$ cat config.mk
export PLATFORM = asap7
export DESIGN_NAME = stall_ctrl
export DESIGN_NICKNAME = d
export VERILOG_FILES = /design/src/rtl/stall_ctrl.sv
export SDC_FILE = /design/constraint.sdc
export NUM_CORES = 1
export LEC_CHECK = 0
export BUFFER_PORTS_ARGS = -buffer_cell BUFx3_ASAP7_75t_R
export CAP_MARGIN = 20
export CORE_ASPECT_RATIO = 1.25
export CORE_UTILIZATION = 45
export CORNER = WC
export CTS_BUF_LIST = BUFx4_ASAP7_75t_R BUFx8_ASAP7_75t_R BUFx16f_ASAP7_75t_R
export DETAILED_ROUTE_END_ITERATION = 10
export PLACE_DENSITY = 0.78
export SKIP_LAST_GASP = 1
export SLEW_MARGIN = 20
export SYNTH_ARGS = -nofsm -noshare
export SYNTH_HDL_FRONTEND = slang
export SYNTH_SLANG_ARGS = --single-unit
$ cat constraint.sdc
# times in ps, capacitances in fF
create_clock -name clk -period 1230 [get_ports clk]
set_input_delay 184.5 -clock clk [delete_from_list [all_inputs] [get_ports clk]]
set_output_delay 184.5 -clock clk [all_outputs]
set_load 1 [all_outputs]
$ cat src/rtl/stall_ctrl.sv
// rtl/stall_ctrl.sv - pipeline stall controller: register/MD hazards, MD busy timer, stall counter
module stall_ctrl #(
    parameter int unsigned MULT_CYCLES = 5,
    parameter int unsigned DIV_CYCLES  = 10
) (
    input  logic        clk,
    input  logic        reset,
    input  logic [4:0]  rs_D,
    input  logic [4:0]  rt_D,
    input  logic [1:0]  tuse_rs_D,
    input  logic [1:0]  tuse_rt_D,
    input  logic        md_use_D,
    input  logic [4:0]  wa_E,
    input  logic [1:0]  tnew_E,
    input  logic [4:0]  wa_M,
    input  logic [1:0]  tnew_M,
    input  logic        md_start_E,
    input  logic        md_div_E,
    output logic        stall,
    output logic        freeze,
    output logic        en_D,
    output logic        flush_E,
    output logic        md_busy,
    output logic [31:0] stall_cnt
);

    localparam logic [3:0] MULT_LOAD = 4'(MULT_CYCLES);
    localparam logic [3:0] DIV_LOAD  = 4'(DIV_CYCLES);

    logic [3:0]  md_cnt_q, md_cnt_d;
    logic [31:0] stall_cnt_q, stall_cnt_d;
    logic        hz_rs, hz_rt, hz_md;

    // $0 is never a real dependency, so a zero source register cannot stall
    // even when an E/M instruction with no destination reports wa = 0.
    always_comb begin
        hz_rs = (rs_D != 5'd0) &&
                (((rs_D == wa_E) && (tuse_rs_D < tnew_E)) ||
                 ((rs_D == wa_M) && (tuse_rs_D < tnew_M)));
        hz_rt = (rt_D != 5'd0) &&
                (((rt_D == wa_E) && (tuse_rt_D < tnew_E)) ||
                 ((rt_D == wa_M) && (tuse_rt_D < tnew_M)));
        hz_md = md_use_D && (md_busy || md_start_E);
    end

    always_comb begin
        stall   = hz_rs || hz_rt || hz_md;
        freeze  = stall;
        en_D    = !stall;
        flush_E = stall;
        md_busy = (md_cnt_q != 4'd0);
    end

    // Loading at md_cnt == 1 lets a back-to-back MD op continue without a gap.
    always_comb begin
        md_cnt_d = md_cnt_q;
        if (md_start_E && (md_cnt_q <= 4'd1)) begin
            md_cnt_d = md_div_E ? DIV_LOAD : MULT_LOAD;
        end else if (md_cnt_q != 4'd0) begin
            md_cnt_d = md_cnt_q - 4'd1;
        end
    end

    always_comb begin
        stall_cnt_d = stall_cnt_q;
        if (stall) begin
            stall_cnt_d = stall_cnt_q + 32'd1;
        end
    end

    always_ff @(posedge clk) begin
        if (reset) begin
            md_cnt_q    <= 4'd0;
            stall_cnt_q <= 32'd0;
        end else begin
            md_cnt_q    <= md_cnt_d;
            stall_cnt_q <= stall_cnt_d;
        end
    end

    assign stall_cnt = stall_cnt_q;

    // A new MD op while the unit is still busy would be silently dropped.
    always_ff @(posedge clk) begin
        if (!reset) begin
            assert (!(md_start_E && (md_cnt_q > 4'd1)));
        end
    end

endmodule

; ---- Word-level counts from Yosys, hierarchy flattened
; Cells that the tools add are included.
[op_classes]
add_sub_neg = 2
order_cmp = 5
eq_ne = 4
mux = 3
reduce_logical = 18
[op_table]
columns = cell, n
row1 = 32-bit by 1-bit adder with 32-bit output (second input constant), 1
row2 = 5-bit == test, 4
row3 = 4-bit 2-to-1 mux, 3
row4 = 5-bit nonzero test, 2
row5 = 1-bit logical AND, 8
row6 = 2-bit less-than comparator, 4
row7 = 1-bit logical OR, 5
row8 = 4-bit by 1-bit <= comparator with 1-bit output (second input constant), 1
row9 = 4-bit nonzero test, 1
row10 = 4-bit by 1-bit subtractor with 4-bit output (second input constant), 1
row11 = 2-bit nonzero test, 1
row12 = 1-bit zero test, 1
[word_totals]
regBits = 36
input_bits = 33
out_inout_bits = 37
elab_cells = 34

; ---- Longest topological paths before layout
; Gate-level depths: netlist (run 1).
[logic_depth]
word_depth = 7
mapped_depth = 9

; ---- Worst setup path after synthesis (run 1)
; Ideal clock, no wire load.
[synth_path]
path_kind = input port to output port
startpoint = in rt_D[1]
endpoint = out freeze
t_arrival_ps = 522.7
t_required_ps = 1045.5
slack_ps = 522.8
path_stages = 8
path_buffers = 2
path_cell_list = XNOR2x2 OA21x2 AND4x1 AO22x1 AOI221x1 INVx1 BUFx2 BUFx2
[synth_between]
elab_chain_cells = 6
elab_cells_between_ends = 9
cone_classes = 2 x eq/ne / 7 x reduce/logical
[synth_lines]
columns = element, line_no
row1 = from (decl), 9  ; input logic [4:0] rt_D,
row2 = 5-bit == test (on tied branches), "41, 42"
row3 = 1-bit logical AND (on tied branches), "41, 42"
row4 = 1-bit logical OR, 41  ; (((rt_D == wa_E) && (tuse_rt_D < tnew_E)) ||
row5 = 1-bit logical AND *, 40  ; hz_rt = (rt_D != 5'd0) &&
row6 = 1-bit logical OR * (2 in a row), 47  ; stall = hz_rs || hz_rt || hz_md;
row7 = to (decl), 20  ; output logic freeze,
; Mark *: on every way between the ends. The rest lies on a longest branch, timed or not.

; ---- Worst setup path in the final report (run 1)
; Same ends and word-level chain as after synthesis.

==> summary.txt, run 1 <==
Clock network
  – CTS H-tree depth: 2
  – CTS tree: done
  – CTS max path bufs: 2
  – Hold buffer count at CTS: 0
  – Latest clock arrival within the worst-skew pair: 79 ps
  – Post-CTS setup buffer count: 0
  – Clk pin slew, worst setup/hold paths: 33 ps
  – Clk root buf: BUFx4
  – TritonCTS Buffers: 5
  – CTS Sinks: 36
  – Post-CTS resize count: 0

Critical path
  – Worst Path Required: 1046 ps
  – Worst setup path start: rt_D[1]
  – Crit path kind: input pin to output port
  – Worst setup EP type: output port
  – CP max stage cell: BUFx2
  – R2R Setup Slk: 589 ps
  – CP Max Fanout: 23
  – Crit path cell chain: BUFx3, XNOR2x2, OA21x2, AND4x1, AO22x1, AOI221x1, INVx1, BUFx2, BUFx3
  – Arr. time, crit path: 571 ps
  – CP dominant cell by count: BUFx3
  – Critical Path Start Type: input pin
  – RR Startpoint: stall_cnt[3]$_SDFFE_PP0P_
  – Largest stage delay on the critical path: 82 ps

Placement
  – Dpl cells: 416
  – GP Congestion: 0.535
  – Port bufs: 69
  – Detailed placement HPWL: 545 um

Global routing
  – GRT overflow: 0
  – First-pass GRT wire length: 1130 um
  – Vias in the first global route: 2,604
  – Largest net degree at the start of global routing: 40
  – GRT Util Overall: 7.33%

Min path
  – Worst Hold Class: register to register
  – Worst Hold Launch: stall_cnt[26]$_SDFFE_PP0P_

Timing
  – Pins over their slew limit: 0
  – Clock Skews: 4.80 ps
  – Final hold violation count: 0
  – Worst-margin pin slew: 244 ps
  – Unrepaired setup endpoints after global routing: no
  – Period utilisation layout: 61.4%
  – Total negative slack: 0 ps
  – Fmax: 1320 MHz
  – Crit path time final: 756 ps
  – Setup-failing EPs final: 0
  – Max-slew headroom: 23.8%

Cells and area
  – Most frequent cells in the layout: BUFx3, INVx1, DFFHQNx1
  – Fraction of layout cells with a size suffix above 1: 41.9%
  – Finished Layout Cells: 423
  – Nets: 384
  – Fillers: 403
  – Diode count: 0
  – Area Growth Syn to Fin: 21.6%
  – Commonest non-fill, non-tap cell in the layout: BUFx3

Logic synthesis
  – Flops & latches, synth: 36
  – Syn Inst Count: 294
  – Post-synth cell types: 29
  – Top FF cell, synth: DFFHQNx1
  – Synth Net Count: 327
  – Syn Area/Cell: 0.120 um2
  – Sequential-to-total area share from yosys stat: 29.9%
  – Synth async-reset ratio: 0%
  – YS warnings: 1
  – Syn Std Cell Area: 35.2 um2

Route
  – Routed Antenna Nets: 0
  – M4 WL: 65 um
  – WL M3: 357 um
  – DRC viols: 0
  – Post-Route WL: 688 um
  – Vias per inst: 6.37
  – M2 Wirelength: 236 um
  – Iter 0 DRT Violations: 89
  – Wire length per cell: 1.63 um
  – Via count: 2,694
  – Drt pass-1 iters: 2

Pwr
  – Max VDD drop: 0.467 mV
  – Leakage: 569 nW
  – Pwr dens: 1770 mW/mm2

Flow run
  – Maxcap violations: 0

Floorplanning
  – Starting density of the core: 46.2%
  – Placeable Area: 76.1 um2
  – Die ar.: 118 um2
  – Die Y: 11.9 um
  – DIE WIDTH: 9.91 um
  – Rows: 36
  – IO Count: 70

Status
  – Status: completed
## critical path: cells and delay by family
family / cells / cell delay (ps)
AO/OA/AOI/OAI: 3 / 119
XOR/XNOR: 1 / 44
buffers and inverters: 4 / 181
AND/OR/NAND/NOR: 1 / 41
## per-layer routing
metal	global-route usage [%]	vias to the layer above	share of wire, %
M7	0	-	0
M4	3.48	33	9.4
M5	2.47	0	4.2
M6	0	0	0
M1	-	1120	-
M2	13.5	1413	34
M3	16.2	128	52
## power by group
part	switching, mW	internal (mW)
combinational	0.0119	0.0124
clock	0.00863	0.0100
sequential	0.00214	0.0302
total	0.0227	0.0526
## cell type report
class                   count  area [um2]  share of cell area, %
clock buffers               7       0.860                   2.01
inverters                  45        1.97                   4.60
multi-input cells         192        21.2                   49.5
flip-flops and latches     36        10.5                   24.5
well taps                  72        2.10                   4.91
repair buffers             71        6.18                   14.5
## flip-flops by register name, indices dropped and copies added (netlist names)
signal / count
stall_cnt: 32
md_cnt_q: 4
## stage by stage
step | utilization (%) | instance area, um2 | total power [mW] | hold WS [ps] | setup WS (ps)
2_1_floorplan | - | 35.2 | 0.0527 | 84.2 | 523
3_3_place_gp | 55.1 | 41.9 | 0.0584 | 88.7 | 479
3_5_place_dp | 55.1 | 41.9 | 0.0584 | 89.6 | 476
4_1_cts | 56.2 | 42.8 | 0.0762 | 90.0 | 475
5_1_grt | 56.2 | 42.8 | 0.0783 | 93.0 | 460
6_report | 56.2 | 42.8 | 0.0759 | 88.9 | 474
## worst paths after layout
| path | depth (start not counted) | to |
|---|---|---|
| setup / recovery | 9 | freeze |
| hold / removal | 1 | stall_cnt[26]$_SDFFE_PP0P_ |
| setup reg to reg | 7 | stall_cnt[31]$_SDFFE_PP0P_ |
| hold reg to reg | 1 | stall_cnt[26]$_SDFFE_PP0P_ |
## cells in the mapped netlist, types with 2 or more instances
library cell / instances / share of area (%)
AOI211x1: 5 / 2.5
OR4x1: 11 / 3.2
AND5x1: 2 / 0.66
OAI21x1: 9 / 3.0
AND2x2: 6 / 1.5
OR5x1: 7 / 2.3
AO21x1: 12 / 3.0
NAND2x1: 6 / 1.5
OR3x1: 19 / 4.7
AND3x1: 11 / 2.7
AOI21x1: 12 / 4.0
NOR3x1: 2 / 0.91
OA211x2: 6 / 2.0
BUFx2: 20 / 4.1
AO22x1: 4 / 1.5
OA21x2: 26 / 7.5
NOR2x1: 13 / 3.2
OR2x2: 9 / 2.2
DFFHQNx1: 36 / 30
AND4x1: 5 / 1.5
XNOR2x2: 21 / 9.6
INVx1: 45 / 5.6
## kinds of logic (layout without fill, tap and decap cells)
family                     count (synthesis)  in the layout  share of synthesized area [%]
DFF                                       36             36                           29.9
xor gates and xnor gates                  21             21                           9.58
adders and majority gates                  1              1                          0.373
AOI/OAI and AO/OA                         78             78                           25.3
buffers and inverters                     66            123                           9.99
and+or+nand+nor                           92             92                           24.9
Note: power is estimated with default switching activity, not from simulation.
==> run 2, diff against run 1 <==
Settings changed: ABC_AREA from default to 1.
Clock period 1230 ps to 670 ps, I/O delays scaled along.
==> summary.txt, run 2 <==
Clock network
  – CTS max path bufs: 2 (unchanged)
  – CTS tree: done
  – Post-CTS resize count: 0 (unchanged)
  – CTS Sinks: 36 (unchanged)
  – Clk pin slew, worst setup/hold paths: 29 ps (-3 ps)
  – Hold buffer count at CTS: 0 (unchanged)
  – Post-CTS setup buffer count: 0 (unchanged)
  – Clk root buf: BUFx4
  – Latest clock arrival within the worst-skew pair: 80 ps (about the same)
  – TritonCTS Buffers: 5 (unchanged)
  – CTS H-tree depth: 2 (unchanged)

Floorplanning
  – Placeable Area: 109 um2 (+43%)
  – Die ar.: 158 um2 (+34%)
  – Die Y: 13.8 um (+16%)
  – DIE WIDTH: 11.5 um (+16%)
  – Rows: 43 (+19%)
  – Starting density of the core: 46.1% (-0.15 points)
  – IO Count: 70 (unchanged)

Critical path
  – Crit path cell chain: AND3x2, NAND2x2, NOR2x2, INVx2, AND2x4, INVx2, NAND3x2, INVx2, BUFx3
  – Crit-path leading delay family: simple AND/OR/NAND/NOR gates
  – Worst Path Required: 570 ps (-476 ps)
  – Worst setup EP type: output port
  – CP dominant cell by count: INVx2
  – R2R Setup Slk: 189 ps (-401 ps)
  – RR Startpoint: md_cnt_q[1]$_SDFFE_PP0P_
  – CP Max Fanout: 16 (-30%)
  – Buf+Inv Stages, Crit Path: 4 (unchanged)
  – Register-to-Register Path Depth: 10 (+3)
  – Largest stage delay on the critical path: 96 ps (+13 ps)
  – Arr. time, crit path: 471 ps (-101 ps)
  – Reg-to-Reg End: stall_cnt[12]$_SDFFE_PP0P_
  – Crit path kind: register to output port
  – Critical Path Start Type: register
  – CP max stage cell: DFFHQNx1

Route
  – DRC viols: 0 (unchanged)
  – Iter 0 DRT Violations: 57 (-36%)
  – M4 WL: 71 um (+9.2%)
  – Vias per inst: 6.28 (-1.4%)
  – Via count: 3,503 (+30%)
  – Drt pass-1 iters: 3 (+1)
  – M2 Wirelength: 321 um (+36%)
  – Routed Antenna Nets: 0 (unchanged)
  – Wire length per cell: 1.67 um (+2.8%)
  – Post-Route WL: 933 um (+36%)
  – WL M3: 514 um (+44%)

Min path
  – Worst Hold Launch: md_div_E
  – Hold EP: md_cnt_q[0]$_SDFFE_PP0P_
  – Worst Hold Class: input pin to register
  – Hold depth: 4 (+3)

Cells and area
  – Fillers: 598 (+48%)
  – Diode count: 0 (unchanged)
  – Max FFs per register: 32 (unchanged)
  – Commonest non-fill, non-tap cell in the layout: BUFx3
  – Nets: 507 (+32%)
  – Register area: 10.5 um2 (unchanged)
  – Area Growth Syn to Fin: 14.8%
  – Fraction of layout cells with a size suffix above 1: 32.2% (-9.7 points)
  – Most frequent cells in the layout: BUFx3, INVx1, NAND2x1
  – Multi-input combinational cell area: 34.5 um2 (+63%)

Timing
  – Total negative slack: 0 ps (unchanged)
  – Crit path time final: 571 ps
  – Period utilisation layout: 85.2%
  – Worst-margin pin slew: 217 ps (-26.9 ps)
  – Pins over their slew limit: 0 (unchanged)
  – Clock Skews: 4.22 ps (-0.588 ps)
  – Setup-failing EPs final: 0 (unchanged)
  – Final hold violation count: 0 (unchanged)
  – Max-slew headroom: 32.2% (+8.4 points)
  – Unrepaired setup endpoints after global routing: no
  – Fmax: 1750 MHz

Logic synthesis
  – Cell with the most instances after synthesis: INVx1
  – Syn Std Cell Area: 50.2 um2 (+43%)
  – Top FF cell, synth: DFFHQNx1
  – Syn Inst Count: 415 (+41%)
  – Sequential-to-total area share from yosys stat: 20.9% (-9.0 points)
  – Post-synth top cells: INVx1, NAND2x1, NOR2x1, NAND3x1, DFFHQNx1
  – Flops & latches, synth: 36 (unchanged)
  – Syn Area/Cell: 0.121 um2 (+1.2%)
  – Post-synth cell types: 32 (+10%)
  – Synth async-reset ratio: 0% (unchanged)
  – YS warnings: 1 (unchanged)
  – Largest area contributor in the netlist: DFFHQNx1
  – Synth Net Count: 448 (+37%)
  – Top post-synthesis cells by area: DFFHQNx1, NAND3x1, XOR2x2
  – Synth top area share: 20.9% (-9.0 points)

Pwr
  – Max VDD drop: 1.16 mV (+150%)
  – Power, Total: 0.150 mW (+98%)
  – Cell internal pwr: 0.0953 mW (+81%)
  – Leakage: 690 nW (+21%)
  – Clock share of power: 17.3% (-7.3 points)
  – Logic pwr share: 42.2% (+9.5 points)
  – Pwr dens: 2600 mW/mm2 (+47%)
  – Psw: 0.0540 mW (+140%)
  – Seq pwr share: 40.5% (-2.2 points)
  – Sw Ratio: 36.0% (+6.1 points)

Placement
  – Port bufs: 69 (unchanged)
  – Detailed placement HPWL: 764 um (+40%)
  – GP Congestion: 0.537 (+0.37%)

Flow run
  – Maxcap violations: 0 (unchanged)

Global routing
  – First-pass GRT wire length: 1580 um (+40%)
  – Largest net degree at the start of global routing: 33 (-18%)
  – GRT overflow: 0 (unchanged)
  – Vias in the first global route: 3,474 (+33%)
  – GRT Util Overall: 7.46% (+0.12 points)

Status
  – Status: completed
## run 2: kinds of logic (layout without fill, tap and decap cells)
family	Yosys count	in the layout	share of synthesized area, %
buf+inv	91	148	10.4
simple gates	176	176	39.0
xor+xnor	39	39	12.4
flops	36	36	20.9
compound gates	73	73	17.2
## run 2: area by class of cell
class	instances	share of cell area (%)
clock buffers	5	0.885
repair buffers	74	11.2
well taps	86	4.35
multi-input cells	288	59.8
inverters	69	5.51
flip-flops and latches	36	18.2
## run 2: power groups by stage
stage	registers [mW]	clock network (mW)	logic, mW
5_1_grt	0.0610	0.0280	0.0663
6_report	0.0608	0.0259	0.0633
4_1_cts	0.0608	0.0264	0.0638
2_1_floorplan	0.0616	0	0.0552
3_3_place_gp	0.0626	0	0.0627
3_5_place_dp	0.0628	0	0.0637
## run 2: worst max path at each step
stage / from / endpoint / slack (ps) / cells past startpoint
global placement: tuse_rs_D[1] / en_D / 154 / 10
finish: md_cnt_q[1]$_SDFFE_PP0P_ / en_D / 99 / 9
floorplan: rs_D[4] / freeze / 205 / 10
global route: md_cnt_q[1]$_SDFFE_PP0P_ / en_D / 75 / 9
CTS: md_cnt_q[1]$_SDFFE_PP0P_ / en_D / 90 / 9
detailed placement: rt_D[2] / en_D / 146 / 11
## run 2: worst reg2reg max path, stage by stage, from the launching register on
cell      delay, ps
DFFHQNx1         96
AND3x2           46
NAND2x2          23
NOR2x2           24
INVx2            16
AND2x4           31
INVx2            17
NAND2x1          76
BUFx3            82
OAI21x1          27
AOI21x1          21
## run 2: metal layers
layer | vias up | GRT usage, % | part of all wire [%]
M3 | 151 | 17.0 | 55
M4 | 31 | 2.32 | 7.6
M6 | 0 | 0 | 0
M2 | 1902 | 14.5 | 34
M5 | 0 | 2.11 | 2.7
M7 | - | 0 | 0
M1 | 1419 | - | -
## run 2: per-stage QoR
step	cell area (um2)	setup WS (ps)	utilization, %	cells	hold WS (ps)
after floorplan	50.2	205	-	415	112
after global placement	57.2	154	52.4	553	113
after detailed placement	57.2	146	52.4	553	116
after CTS	57.7	90.0	52.9	558	82.8
after global routing	57.7	75.2	52.9	558	84.1
final	57.7	98.9	52.9	558	84.9
==> run 3, diff against run 2 <==
Settings changed: PLACE_DENSITY 0.78 to default, PLACE_DENSITY_LB_ADDON from default to 0.15, RECOVER_POWER from default to 100.
==> summary.txt, run 3 (synthesized netlist as in run 2, its figures left out) <==
Pwr
  – Power, Total: 0.150 mW (+0.12%)
  – Psw: 0.0538 mW (-0.26%)
  – Logic pwr share: 40.0% (-2.2 points)
  – Leakage: 654 nW (-5.2%)
  – Clock share of power: 19.5% (+2.2 points)
  – Sw Ratio: 35.9% (-0.14 points)
  – Max VDD drop: 1.34 mV (+15%)
  – Pwr dens: 2620 mW/mm2 (+0.86%)
  – Cell internal pwr: 0.0957 mW (+0.37%)
  – Seq pwr share: 40.5% (about the same)

Critical path
  – CP max stage cell: DFFHQNx1
  – CP dominant cell by count: INVx2
  – Worst setup EP type: output port
  – RR Startpoint: md_cnt_q[0]$_SDFFE_PP0P_
  – Critical Path Start Type: register
  – Arr. time, crit path: 485 ps (+14 ps)
  – CP Max Fanout: 12 (-4)
  – Crit path cell chain: AND3x1, NAND2x2, NOR2x1, INVx2, AND2x2, INVx2, NAND3x2, INVx1, BUFx3
  – Crit path kind: register to output port
  – Largest stage delay on the critical path: 100 ps (+4 ps)
  – Reg-to-Reg End: stall_cnt[7]$_SDFFE_PP0P_
  – Worst Path Required: 570 ps (about the same)
  – R2R Setup Slk: 126 ps (-63 ps)
  – Register-to-Register Path Depth: 9 (-1)
  – Worst setup path start: md_cnt_q[0]$_SDFFE_PP0P_

Cells and area
  – Area Growth Syn to Fin: 13.9%
  – Diode count: 0 (unchanged)
  – Fillers: 613 (+2.5%)
  – Multi-input combinational cell area: 34.4 um2 (-0.38%)
  – Fraction of layout cells with a size suffix above 1: 31.5% (-0.69 points)
  – Nets: 509 (+0.39%)
  – Commonest non-fill, non-tap cell in the layout: INVx1
  – Most frequent cells in the layout: INVx1, NAND2x1, NOR2x1
  – Max FFs per register: 32 (unchanged)
  – Register area: 10.5 um2 (unchanged)

Global routing
  – GRT overflow: 0 (unchanged)
  – GRT Util Overall: 7.58% (+0.12 points)
  – Largest net degree at the start of global routing: 33 (unchanged)
  – First-pass GRT wire length: 1570 um (-0.95%)
  – Vias in the first global route: 3,415 (-1.7%)

Clock network
  – Post-CTS setup buffer count: 0 (unchanged)
  – CTS H-tree depth: 2 (unchanged)
  – Clk pin slew, worst setup/hold paths: 34 ps (+4 ps)
  – Clk root buf: BUFx4
  – Hold buffer count at CTS: 0 (unchanged)
  – CTS Sinks: 36 (unchanged)
  – CTS max path bufs: 2 (unchanged)
  – CTS tree: done
  – TritonCTS Buffers: 5 (unchanged)
  – Latest clock arrival within the worst-skew pair: 81 ps (about the same)
  – Post-CTS resize count: 0 (unchanged)

Timing
  – Crit path time final: 585 ps (+14.3 ps)
  – Unrepaired setup endpoints after global routing: no
  – Final hold violation count: 0 (unchanged)
  – Pins over their slew limit: 32 (+32)
  – Worst-margin pin slew: 337 ps (+120 ps)
  – Max-slew headroom: -5.28% (-37 points)
  – Total negative slack: 0 ps (unchanged)
  – Period utilisation layout: 87.4% (+2.1 points)
  – Fmax: 1710 MHz (-2.4%)
  – Clock Skews: 5.60 ps (+1.38 ps)
  – Setup-failing EPs final: 0 (unchanged)

Floorplanning
  – Die ar.: 158 um2 (unchanged)
  – Starting density of the core: 46.1% (unchanged)
  – Placeable Area: 109 um2 (unchanged)
  – IO Count: 70 (unchanged)
  – DIE WIDTH: 11.5 um (unchanged)
  – Rows: 43 (unchanged)
  – Die Y: 13.8 um (unchanged)

Placement
  – Port bufs: 69 (unchanged)
  – GP Congestion: 0.529 (-1.4%)
  – Detailed placement HPWL: 762 um (-0.28%)

Route
  – Post-Route WL: 942 um (+0.96%)
  – Routed Antenna Nets: 0 (unchanged)
  – Via count: 3,374 (-3.7%)
  – Vias per inst: 6.00 (-4.4%)
  – Iter 0 DRT Violations: 39 (-32%)
  – Wire length per cell: 1.68 um (+0.25%)
  – DRC viols: 0 (unchanged)
  – Drt pass-1 iters: 3 (unchanged)

Status
  – Status: finished with violations
  – Failing checks: slew limit

Flow run
  – Maxcap violations: 0 (unchanged)

Min path
  – Worst Hold Launch: md_div_E
  – Worst Hold Class: input pin to register
  – Hold EP: md_cnt_q[0]$_SDFFE_PP0P_
  – Hold depth: 4 (unchanged)
run 3: routing by layer:
layer	wire, um	up-vias	global-route usage (%)
M1	-	1425	-
M2	354	1797	14.9
M3	498	120	16.7
M4	63	32	2.71
M5	25	0	2.24
M6	0	0	0
M7	0	-	0
run 3: worst max path at each step:
| stage | end | slack (ps) | depth (start not counted) |
|---|---|---|---|
| 3_3_place_gp | en_D | 164 | 11 |
| 3_5_place_dp | en_D | 164 | 10 |
| 5_1_grt | en_D | 55 | 9 |
| 6_report | en_D | 85 | 9 |
| 4_1_cts | en_D | 105 | 9 |
| 2_1_floorplan | freeze | 205 | 10 |
run 3: cell type report:
cell class,instances,share of cell area (%)
Timing Repair Buffer,76,10.6
Clock buffer,6,1.07
Clock inverter,1,0.102
Tap cell,86,4.38
Inverter,69,5.45
Sequential cell,36,18.3
Multi-Input combinational cell,288,60.0
run 3: critical path: cells and delay by family, from the launching register on:
kind	cells	cell delay, ps
buffers and inverters	4	109
DFF	1	100
and+or+nand+nor	5	192
run 3: power by group through the flow:
stage / registers [mW] / logic [mW] / clock network (mW)
global placement: 0.0628 / 0.0635 / 0
finish: 0.0608 / 0.0601 / 0.0293
detailed placement: 0.0627 / 0.0637 / 0
global route: 0.0612 / 0.0637 / 0.0315
CTS: 0.0608 / 0.0639 / 0.0300
floorplan: 0.0616 / 0.0552 / 0
run 3: through the flow:
step                hold slack [ps]  cell area, um2  std cells  setup WS [ps]  utilization (%)
CTS                            78.7            57.9        562            105             53.1
global route                   79.6            57.2        562           54.7             52.5
finish                         80.1            57.2        562           84.6             52.5
detailed placement              115            57.3        555            164             52.5
global placement                116            57.3        555            164             52.5
floorplan                       112            50.2        415            205                -
